### src/rtl/float_max_pkg.sv
// Shared constants, FSM encoding and NaN helper for the float max/min reduction unit.
// binary32 only: field widths and special encodings are fixed here.
package float_max_pkg;

    localparam int EXP_W = 8;
    localparam int MAN_W = 23;
    localparam int FP_W  = 1 + EXP_W + MAN_W;

    localparam logic [FP_W-1:0] FP_QNAN    = 32'h7FC00000;
    localparam logic [FP_W-1:0] FP_POS_INF = 32'h7F800000;
    localparam logic [FP_W-1:0] FP_NEG_INF = 32'hFF800000;

    typedef enum logic [1:0] {
        ST_IDLE = 2'd0,
        ST_WAIT = 2'd1,
        ST_ACC  = 2'd2,
        ST_DONE = 2'd3
    } state_t;

    function automatic logic is_nan(input logic [FP_W-1:0] x);
        return (&x[MAN_W +: EXP_W]) && (|x[MAN_W-1:0]);
    endfunction

endpackage

### src/rtl/float_max_cmp.sv
// Combinational binary32 max/min select; result is always a or b, or canonical qNaN.
// Latency 0; no flow control.
module float_max_cmp
    import float_max_pkg::*;
(
    input  logic [FP_W-1:0] a,
    input  logic [FP_W-1:0] b,
    input  logic            max_n_min,
    output logic [FP_W-1:0] res
);

    logic            a_nan;
    logic            b_nan;
    logic            a_gt_b;
    logic [FP_W-1:0] ka;
    logic [FP_W-1:0] kb;

    // Map sign-magnitude onto an unsigned total order: -0 sorts just below +0.
    assign ka     = a[FP_W-1] ? ~a : {1'b1, a[FP_W-2:0]};
    assign kb     = b[FP_W-1] ? ~b : {1'b1, b[FP_W-2:0]};
    assign a_gt_b = ka > kb;
    assign a_nan  = is_nan(a);
    assign b_nan  = is_nan(b);

    always_comb begin
        res = a;
        if (a_nan && b_nan) begin
            res = FP_QNAN;
        end else if (a_nan) begin
            res = b;
        end else if (b_nan) begin
            res = a;
        end else if (max_n_min) begin
            res = a_gt_b ? a : b;
        end else begin
            res = a_gt_b ? b : a;
        end
    end

endmodule

### src/rtl/float_max_reduce.sv
// Versat unit reducing LEN binary32 samples of in0 to their max/min, starting DELAY cycles after run.
// Result and done appear 1 cycle after the last sample; running=0 stalls counters and out0.
module float_max_reduce
    import float_max_pkg::*;
#(
    parameter int DATA_W  = 32,
    parameter int LEN_W   = 16,
    parameter int DELAY_W = 8
) (
    input  logic               clk,
    input  logic               rst,
    input  logic               running,
    input  logic               run,
    input  logic [LEN_W-1:0]   len,
    input  logic [DELAY_W-1:0] delay,
    input  logic               max_n_min,
    input  logic [DATA_W-1:0]  in0,
    output logic [DATA_W-1:0]  out0,
    output logic               done
);

    state_t             state, state_n;
    logic [DELAY_W-1:0] dcnt, dcnt_n;
    logic [LEN_W-1:0]   scnt, scnt_n;
    logic [LEN_W-1:0]   len_q, len_n;
    logic               mnm_q, mnm_n;
    logic [DATA_W-1:0]  out_n;
    logic [DATA_W-1:0]  cmp_res;

    float_max_cmp u_cmp (
        .a         (out0),
        .b         (in0),
        .max_n_min (mnm_q),
        .res       (cmp_res)
    );

    always_ff @(posedge clk or negedge rst) begin
        if (!rst) begin
            state <= ST_IDLE;
            dcnt  <= '0;
            scnt  <= '0;
            len_q <= '0;
            mnm_q <= 1'b0;
            out0  <= '0;
        end else begin
            state <= state_n;
            dcnt  <= dcnt_n;
            scnt  <= scnt_n;
            len_q <= len_n;
            mnm_q <= mnm_n;
            out0  <= out_n;
        end
    end

    always_comb begin
        state_n = state;
        dcnt_n  = dcnt;
        scnt_n  = scnt;
        len_n   = len_q;
        mnm_n   = mnm_q;
        out_n   = out0;
        // run has priority in every state, including over a last sample in ACC.
        if (run) begin
            len_n  = len;
            mnm_n  = max_n_min;
            dcnt_n = delay;
            scnt_n = '0;
            if (len == '0) begin
                state_n = ST_DONE;
                out_n   = max_n_min ? FP_NEG_INF : FP_POS_INF;
            end else if (delay != '0) begin
                state_n = ST_WAIT;
            end else begin
                state_n = ST_ACC;
            end
        end else begin
            case (state)
                ST_WAIT: begin
                    if (running) begin
                        dcnt_n = dcnt - DELAY_W'(1);
                        if (dcnt == DELAY_W'(1)) begin
                            state_n = ST_ACC;
                        end
                    end
                end
                ST_ACC: begin
                    if (running) begin
                        out_n = (scnt == '0) ? in0 : cmp_res;
                        if (scnt == len_q - LEN_W'(1)) begin
                            state_n = ST_DONE;
                        end else begin
                            scnt_n = scnt + LEN_W'(1);
                        end
                    end
                end
                default: ;
            endcase
        end
    end

    assign done = (state == ST_DONE);

endmodule

### config.mk
export PLATFORM = ihp-sg13g2
export DESIGN_NAME = float_max_reduce
export DESIGN_NICKNAME = d
export VERILOG_FILES = /design/src/rtl/float_max_pkg.sv /design/src/rtl/float_max_cmp.sv /design/src/rtl/float_max_reduce.sv
export SDC_FILE = /design/constraint.sdc
export NUM_CORES = 1
export LEC_CHECK = 0
export BUFFER_PORTS_ARGS = -buffer_cell sg13g2_buf_2
export CAP_MARGIN = 0
export CORE_UTILIZATION = 45
export CTS_BUF_LIST = sg13g2_buf_4 sg13g2_buf_8 sg13g2_buf_16
export CTS_CLUSTER_DIAMETER = 120
export DETAILED_ROUTE_END_ITERATION = 16
export SLEW_MARGIN = 20
export SYNTH_ARGS = -nofsm -noshare
export SYNTH_HDL_FRONTEND = slang
export SYNTH_HIERARCHICAL = 1
export SYNTH_SLANG_ARGS = --single-unit
### constraint.sdc
create_clock -name clk -period 2.87 [get_ports clk]
set_input_delay 0.287 -clock clk [delete_from_list [all_inputs] [get_ports clk]]
set_output_delay 0.287 -clock clk [all_outputs]
set_load 0.02 [all_outputs]
==> summary.txt, run 1 <==
pre-CTS setup slack -> 117 ps
Max Freq -> 376 MHz
Pwr Density -> 271 nW/um^2
failing checks -> fanout limit
CP startpoint kind -> flop
tap cells -> 0
combinational share of power -> 23.1%
DR pass1 iterations -> 4
crit-path max FO -> 8
status -> finished with violations
# IOs -> 94
# clock sinks -> 75
cell count after synthesis -> 816
Layout area overhead -> 11.9%
H-tree depth -> 4
DP HPWL -> 19200 um
Metal4 WL -> 586 um
Synth cell types -> 36
dominant cell type by area after synthesis -> dfrbpq_1
number of setup violations in the final report -> 0
WL final -> 24100 um
largest net degree at the start of global routing -> 17
vias in the first global route -> 5856
Iter 0 DRT Violations -> 327
setup TNS -> 0 ps
CP endpoint kind -> flop
hold slack -> 160 ps
final hold viol count -> 0
final worst-path cycle share -> 92.7%
TritonCTS clock tree -> built
first-pass GRT wire length -> 37900 um
Buf+Inv Stages, Crit Path -> 4
Clk network pwr share -> 33.5%
Chip Width -> 197 um
clk_skew -> 6.66 ps
worst slew pin tran -> 703 ps
Slew HR -> 72.0%
number of synthesized register bits -> 75
die height -> 197 um
Ys Warns -> 4
core footprint -> 25600 um^2
register area -> 3670 um^2
critical path's most frequent cell -> mux2_1
CTS clk-pin slew, worst paths -> 30 ps
die footprint -> 38700 um^2
clock root cell -> buf_8
total congestion overflow -> 0
via count -> 5947
Switching Share -> 24.5%
Setup Buffers After CTS -> 0
max-fanout violation count -> 1
Fillers -> 1513
share of layout cells above drive strength 1 -> 14.4%
Row Count -> 42
top post-synthesis cells by area -> dfrbpq_1 31%, mux2_1 9.7%, xnor2_1 7.2%, xor2_1 5.2%, a22oi_1 4.5%
Post-Syn Area per Cell -> 14.4 um^2
final antenna-violating net count -> 0
nets@finish -> 994
Final Wtd Congestion -> 0.493
Seq pwr share -> 43.4%
critical path's top delay family -> buffers and inverters
Synth Cell Area -> 11800 um^2
# hold bufs at CTS -> 0
post-synth top area share -> 31.2%
CP required -> 3040 ps
crit path max-delay cell type -> dfrbpq_1
Worst Hold Class -> in2reg
crit path kind -> reg2reg
Post-synth top flop -> dfrbpq_1
Period minus WS final -> 2660 ps
Slew Viols, Final -> 0
Worst-Skew Late Latency -> 300 ps
leakage power -> 0.848 uW
clock tree buffer depth -> 2
number of diodes -> 0
most common cell in the netlist -> dfrbpq_1
max cap viols -> 0
top cells by instance count after synthesis -> 75 x dfrbpq_1, 71 x inv_1, 63 x mux2_1
area taken by multi-input logic gates -> 6920 um^2
initial core utilization -> 46.0%
slowest stage delay, CP -> 280 ps
Synth Net Count -> 877
internal power -> 2690 uW
switching power -> 874 uW
Total Routing Usage GR -> 8.34%
setup ws final -> 209 ps
drt drc -> 0
antenna violations before repair -> 0
CP Cell Sequence -> buf_8 > buf_1 > buf_1 > xnor2_1 > nor2_1 > nor2_1 > a21o_1 > a21o_1 > nand3_1 > o21ai_1 > mux2_1 > nand2_1 > buf_2 > mux2_1 > mux2_1 > nor3_1 > a21oi_1
vias per cell -> 6.35
total CTS buffers -> 17
IO buf count -> 93
Arr. time, crit path -> 2830 ps
routed wl Metal3 -> 9760 um
sequential-to-total area share from yosys stat -> 31.2%
WL Metal2 -> 13800 um
RSZ-0062 raised after global routing -> false
Max VDD drop -> 4830 uV
Routed WL per cell -> 25.8 um
cell families after synthesis:
kind of cell | synth area share, %
compound gates | 15.9
buf+inv | 10.0
mux | 9.88
simple gates | 20.7
xor+xnor | 12.3
flops | 31.2
flip-flops by register name, summed over array words and instances (netlist names):
| signal | flops |
|---|---|
| out0 | 32 |
| len_q | 16 |
| scnt | 16 |
| dcnt | 8 |
| state | 2 |
| mnm_q | 1 |
final timing paths:
check / start / end / slack [ps] / depth (start not counted)
setup / recovery: out0[31] / out0[29] / 210 / 17
hold / removal: delay[1] / dcnt[1] / 160 / 3
setup reg to reg: out0[31] / out0[29] / 210 / 17
hold reg to reg: len_q[11] / len_q[11] / 330 / 1
max in group asynchronous: rst / out0[1] / 1910 / 4
min in group asynchronous: rst / len_q[15] / 240 / 1
metrics by stage:
step	total power (uW)	util [%]	area (um^2)	std cells
2_1_floorplan	2190	-	11800	816
3_3_place_gp	2370	48.4	12400	914
3_5_place_dp	2370	48.4	12400	914
4_1_cts	3580	51.4	13200	936
5_1_grt	3720	51.5	13200	936
6_report	3570	51.5	13200	936
cell type report:
class	instances	share of cell area (%)
clock buffers	17	5.69
clock inverters	5	0.207
repair buffers	165	10.8
flip-flops and latches	75	27.9
inverters	71	2.93
multi-input cells	603	52.5
tightest hold or removal path, stage by stage:
cell,delay (ps)
buf_2,60
nand2_1,40
o21ai_1,40
routing by layer:
metal	GRT usage, %	vias to the layer above	part of all wire [%]
Metal3	12.4	99	40
Metal2	21.9	2714	57
Metal4	0.126	0	2.4
Metal1	-	3134	-
Metal5	0	-	0
cell usage in the layout (no fill, tap or decap), types with 2 or more instances in the layout:
cell / Yosys / layout
nand4_1: 22 / 22
or2_1: 6 / 6
buf_16: 1 / 16
or4_2: 3 / 3
buf_2: 12 / 105
mux2_1: 63 / 63
inv_1: 71 / 76
a21oi_1: 58 / 58
nor4_1: 30 / 30
xnor2_1: 58 / 58
nand3_1: 14 / 14
a221oi_1: 4 / 4
or3_2: 3 / 3
nor3_2: 2 / 2
nand2_1: 33 / 33
buf_1: 34 / 58
and4_1: 4 / 4
dfrbpq_1: 75 / 75
or4_1: 4 / 4
nor2b_1: 17 / 17
a22oi_1: 49 / 49
xor2_1: 42 / 42
nor2_1: 55 / 55
o21ai_1: 45 / 45
buf_8: 11 / 3
and2_1: 9 / 9
or3_1: 12 / 12
nor3_1: 22 / 22
nand2b_1: 13 / 13
a21o_1: 26 / 26
and3_1: 3 / 3
nand3b_1: 3 / 3
repair_timing:
item / in CTS / in global routing
hold endpoints to repair: 0 / 0
endpoints found under the setup margin: 0 / 16
resized for setup: 0 / 2
power by group through the flow:
stage | clock network [uW] | logic, uW | registers [uW]
finish | 1200 | 823 | 1550
global route | 1260 | 906 | 1560
CTS | 1220 | 816 | 1550
global placement | 0 | 808 | 1560
floorplan | 0 | 633 | 1550
detailed placement | 0 | 811 | 1560
Note: power is estimated with default switching activity, not from simulation.
==> inputs of run 2 (changes only) <==
Clock period 2.87 ns to 2.64 ns, I/O delays scaled along.
==> run 2 against run 1 <==
The flow still finishes with violations (fanout limit). Wire length about the same. Final area increased by 0.34%. Largest cell class unchanged. Global-route usage rose by 0.083 points. Highest routed layer unchanged. Critical path depth is 1 lower.
==> summary.txt, run 2 (same netlist as run 1, synthesis figures left out) <==
status -> finished with violations
failing checks -> fanout limit
via count -> 5942 (-0.084%)
WL final -> 24100 um (about the same)
clk_skew -> 15.7 ps (+9.04 ps)
Max VDD drop -> 4400 uV (-9.0%)
antenna violations before repair -> 0 (unchanged)
CP required -> 2820 ps (-220 ps)
TritonCTS clock tree -> built
first-pass GRT wire length -> 38200 um (+0.89%)
number of diodes -> 0 (unchanged)
final antenna-violating net count -> 0 (unchanged)
core footprint -> 25600 um^2 (unchanged)
initial core utilization -> 46.0% (unchanged)
Fillers -> 1508 (-0.33%)
Period minus WS final -> 2500 ps (-160 ps)
Setup Buffers After CTS -> 0 (unchanged)
Pwr Density -> 296 nW/um^2 (+9.3%)
CP endpoint kind -> flop
leakage power -> 0.844 uW (-0.47%)
Final Wtd Congestion -> 0.493 (about the same)
vias per cell -> 6.33 (-0.30%)
Iter 0 DRT Violations -> 410 (+25%)
crit-path max FO -> 8 (unchanged)
tap cells -> 0 (unchanged)
share of layout cells above drive strength 1 -> 14.9% (+0.50 points)
total CTS buffers -> 17 (unchanged)
Total Routing Usage GR -> 8.42% (+0.083 points)
CP Cell Sequence -> buf_2 > buf_4 > xor2_1 > a22oi_1 > a221oi_1 > nor3_1 > a221oi_1 > o21ai_1 > nor2_1 > a21oi_1 > and2_1 > buf_2 > a21o_1 > mux2_1 > a22oi_1 > inv_1
H-tree depth -> 4 (unchanged)
Slew Viols, Final -> 0 (unchanged)
commonest non-fill, non-tap cell in the layout -> buf_2
largest register by flop count -> out0
max-fanout violation count -> 1 (unchanged)
Buf+Inv Stages, Crit Path -> 4 (unchanged)
drt drc -> 0 (unchanged)
Worst Hold Class -> in2reg
Pwr Total -> 3910 uW (+9.7%)
Slew HR -> 78.3% (+6.4 points)
dpl cell area -> 12400 um^2 (+0.28%)
CP startpoint kind -> flop
Top Registers -> out0 (32), len_q (16), scnt (16)
cell area after layout -> 13200 um^2 (+0.34%)
crit path max-delay cell type -> dfrbpq_1
Critical Path Stages -> 16 (-1)
number of flip-flops in the largest register -> 32 (unchanged)
Routed WL per cell -> 25.7 um (-0.26%)
Worst Hold Depth -> 2 (-1)
clock root cell -> buf_8
Worst-Skew Late Latency -> 310 ps (about the same)
DR pass1 iterations -> 4 (unchanged)
max cap viols -> 0 (unchanged)
IO buf count -> 93 (unchanged)
clock tree buffer depth -> 2 (unchanged)
total congestion overflow -> 0 (unchanged)
Worst Reg-to-Reg Cells -> 16 (-1)
# IOs -> 94 (unchanged)
Row Count -> 42 (unchanged)
DP HPWL -> 18900 um (-1.6%)
most frequent cells in the layout -> 105 x buf_2, 76 x inv_1, 75 x dfrbpq_1
Chip Width -> 197 um (unchanged)
vias in the first global route -> 5912 (+0.96%)
Layout area overhead -> 12.3%
nets@finish -> 996 (+0.20%)
hold slack -> 125 ps (-34.4 ps)
Max Freq -> 400 MHz (+6.4%)
final worst-path cycle share -> 94.7% (+2.0 points)
CTS clk-pin slew, worst paths -> 30 ps (about the same)
worst slew pin tran -> 543 ps (-159 ps)
number of setup violations in the final report -> 0 (unchanged)
die height -> 197 um (unchanged)
slowest stage delay, CP -> 250 ps (-30 ps)
Arr. time, crit path -> 2690 ps (-140 ps)
die footprint -> 38700 um^2 (unchanged)
crit path kind -> reg2reg
# clock sinks -> 75 (unchanged)
largest net degree at the start of global routing -> 17 (unchanged)
final hold viol count -> 0 (unchanged)
critical path's top delay family -> compound AO/OA/AOI/OAI gates
==> run 2: changes by cell type in the layout (fill, tap and decap cells not counted), sizes merged <==
cell | before | now
buf | 182 | 184
==> run 2: worst paths after layout <==
| path | endpoint | from | slack [ps] |
|---|---|---|---|
| max | out0[18] | out0[31] | 140 |
| min | dcnt[6] | run | 130 |
| max reg2reg | out0[18] | out0[31] | 140 |
| min reg2reg | len_q[1] | len_q[1] | 330 |
| max in group asynchronous | scnt[3] | rst | 1710 |
| min in group asynchronous | len_q[12] | rst | 250 |
==> run 2: final cells by class <==
| class | count | area, um^2 | area share [%] |
|---|---|---|---|
| multi-input combinational | 603 | 6920 | 52.3 |
| sequential | 75 | 3670 | 27.8 |
| timing repair buffer | 167 | 1460 | 11.1 |
| clock buffer | 17 | 749 | 5.67 |
| inverter | 71 | 386 | 2.92 |
| clock inverter | 5 | 27.2 | 0.206 |
==> run 2: metrics by stage <==
step | setup TNS, ps | setup slack [ps] | utilization [%] | instances
global route | -0.0557 | -0.0557 | 51.6 | 938
CTS | 0 | 86.7 | 51.6 | 938
detailed placement | 0 | 25.4 | 48.5 | 916
floorplan | 0 | 453 | - | 816
global placement | 0 | 105 | 48.5 | 916
finish | 0 | 139 | 51.6 | 938
==> run 2: timing repair <==
item,in CTS,in global routing
resized for setup,0,6
endpoints found under the setup margin,0,27
hold buffers,0,0
==> run 2: routing by layer <==
metal   GRT usage, %  vias up  wire, um
Metal5             0        -         0
Metal4        0.0458        0       678
Metal1             -     3137         -
Metal3          12.4      123      9820
Metal2          22.4     2682     13600
==> run 2: where the power goes <==
| group | switching, uW | internal (uW) |
|---|---|---|
| clock | 405 | 912 |
| sequential | 70.3 | 1610 |
| combinational | 496 | 415 |
| total | 971 | 2940 |
==> inputs of run 3 (changes only) <==
Settings changed: SETUP_SLACK_MARGIN set to 0.15.
==> run 3 against run 2 <==
The flow still finishes with violations (fanout limit). Sequential power about the same. Setup slack improved by 130 ps. First-iteration DRC count did not move. Clock skew about the same. Final area increased by 0.62%. Die area is the same. Hold slack worse by 1.2 ps. Combinational power rose by 2.6%. Fmax is 5.4% higher. Clock-buffer cell count is the same. Global-route usage about the same. Via count is 0.66% higher. Critical path type unchanged.
==> summary.txt, run 3 (same netlist as run 1, synthesis figures left out) <==
status -> finished with violations
failing checks -> fanout limit
max cap viols -> 0 (unchanged)
vias per cell -> 6.34 (about the same)
TritonCTS clock tree -> built
Arr. time, crit path -> 2560 ps (-130 ps)
leakage power -> 0.841 uW (-0.35%)
Switching Share -> 24.9% (+0.030 points)
CP endpoint kind -> flop
WL Metal2 -> 13700 um (+0.20%)
# clock sinks -> 75 (unchanged)
clk_skew -> 15.9 ps (+0.237 ps)
Slew HR -> 77.7% (-0.59 points)
clock tree buffer depth -> 2 (unchanged)
tap cells -> 0 (unchanged)
initial core utilization -> 46.0% (unchanged)
clock root cell -> buf_8
crit-path max FO -> 8 (unchanged)
Finished Layout Cells -> 944 (+0.64%)
Total Routing Usage GR -> 8.42% (about the same)
Metal4 WL -> 681 um (+0.44%)
Worst-Skew Late Latency -> 310 ps (about the same)
# IOs -> 94 (unchanged)
CP Cell Sequence -> buf_4 > buf_4 > xor2_1 > a22oi_1 > a221oi_1 > nor3_1 > a221oi_1 > o21ai_1 > o21ai_1 > mux2_2 > buf_4 > buf_4 > a21oi_1 > a21o_1 > mux2_1 > a22oi_1 > inv_1
commonest non-fill, non-tap cell in the layout -> buf_2
area taken by multi-input logic gates -> 6930 um^2 (+0.13%)
Routed WL per cell -> 25.6 um (-0.38%)
core footprint -> 25600 um^2 (unchanged)
Max VDD drop -> 4150 uV (-5.7%)
dpl cell area -> 12400 um^2 (unchanged)
final antenna-violating net count -> 0 (unchanged)
crit path kind -> reg2reg
hold slack -> 124 ps (-1.18 ps)
IO buf count -> 93 (unchanged)
Inst Count DP -> 916 (unchanged)
Iter 0 DRT Violations -> 410 (unchanged)
final hold viol count -> 0 (unchanged)
Max Freq -> 422 MHz (+5.4%)
drt drc -> 0 (unchanged)
share of layout cells above drive strength 1 -> 15.3% (+0.33 points)
crit path max-delay cell type -> dfrbpq_2
number of flip-flops in the largest register -> 32 (unchanged)
Row Count -> 42 (unchanged)
internal power -> 2960 uW (+0.64%)
slowest stage delay, CP -> 230 ps (-20 ps)
Layout area overhead -> 13.0%
Pwr Density -> 296 nW/um^2 (about the same)
antenna violations before repair -> 0 (unchanged)
Period minus WS final -> 2370 ps (-129 ps)
total CTS buffers -> 17 (unchanged)
Slew Viols, Final -> 0 (unchanged)
Clk network pwr share -> 33.5% (-0.2 points)
worst slew pin tran -> 558 ps (+14.7 ps)
Final Wtd Congestion -> 0.493 (unchanged)
total congestion overflow -> 0 (unchanged)
Seq pwr share -> 42.7% (-0.3 points)
critical path's most frequent cell -> buf_4
largest net degree at the start of global routing -> 17 (unchanged)
vias in the first global route -> 5911 (-0.017%)
cell area after layout -> 13300 um^2 (+0.62%)
number of setup violations in the final report -> 0 (unchanged)
die height -> 197 um (unchanged)
CP required -> 2830 ps (about the same)
via count -> 5981 (+0.66%)
Chip Width -> 197 um (unchanged)
combinational share of power -> 23.8% (+0.5 points)
switching power -> 979 uW (+0.80%)
Fillers -> 1502 (-0.40%)
Worst Hold Class -> in2reg
CP startpoint kind -> flop
largest register by flop count -> out0
H-tree depth -> 4 (unchanged)
nets@finish -> 1002 (+0.60%)
max-fanout violation count -> 1 (unchanged)
setup TNS -> 0 ps (unchanged)
RSZ-0062 raised after global routing -> false
routed wl Metal3 -> 9850 um (+0.33%)
number of diodes -> 0 (unchanged)
DP HPWL -> 18900 um (unchanged)
# hold bufs at CTS -> 0 (unchanged)
final worst-path cycle share -> 89.8% (-4.9 points)
first-pass GRT wire length -> 38200 um (about the same)
WL final -> 24200 um (+0.25%)
DR pass1 iterations -> 5 (+1)
most frequent cells in the layout -> 100 x buf_2, 76 x inv_1, 74 x dfrbpq_1
die footprint -> 38700 um^2 (unchanged)
Top Registers -> out0 (32), len_q (16), scnt (16)
register area -> 3680 um^2 (about the same)
CTS clk-pin slew, worst paths -> 30 ps (about the same)
-- run 3: path summary, 6_finish.rpt --
check                           startpoint         to  slack (ps)  cells after the start
worst max-delay path              out0[31]    out0[5]         270                     17
worst min-delay path                   run    dcnt[6]         120                      2
worst max register to register    out0[31]    out0[5]         270                     17
worst min register to register    len_q[1]   len_q[1]         330                      1
max in group asynchronous              rst    scnt[3]        1710                      4
min in group asynchronous              rst  len_q[12]         250                      1
-- run 3: critical path: cells and delay by family, from the launching register on --
family / cells / cell delay [ps]
AOI/OAI and AO/OA: 8 / 950
xor gates and xnor gates: 1 / 140
buffers and inverters: 5 / 560
DFF: 1 / 230
muxes: 2 / 290
and+or+nand+nor: 1 / 90
-- run 3: power by group through the flow --
stage | Combinational [uW] | Sequential, uW | Clock (uW)
2_1_floorplan | 688 | 1690 | 0
3_3_place_gp | 885 | 1690 | 0
3_5_place_dp | 893 | 1690 | 0
4_1_cts | 902 | 1680 | 1340
5_1_grt | 1020 | 1690 | 1390
6_report | 936 | 1680 | 1320
-- run 3: what timing repair did --
item,in CTS,in global routing
pin swaps,0,3
setup buffers,0,6
gates cloned,0,0
gates resized for setup,3,12
endpoints found under the setup margin,25,30
-- run 3: cell type report --
type,count,share of cell area [%]
Clock buffer,17,5.63
Clock inverter,5,0.205
Inverter,71,2.91
Multi-Input combinational cell,603,52.1
Sequential cell,75,27.6
Timing Repair Buffer,173,11.5
-- run 3: metrics by stage --
step           total power, uW  worst slack [ps]  utilization, %
5_1_grt                   4110               152            51.9
2_1_floorplan             2380               453               -
3_5_place_dp              2590              25.4            48.5
4_1_cts                   3930               138            51.6
3_3_place_gp              2580               105            48.5
6_report                  3940               268            51.9
-- run 3: per-layer routing --
layer / vias to the layer above / track usage (%) / part of all wire [%]
Metal3: 133 / 12.4 / 41
Metal4: 0 / 0.0458 / 2.8
Metal5: - / 0 / 0
Metal1: 3149 / - / -
Metal2: 2699 / 22.4 / 56
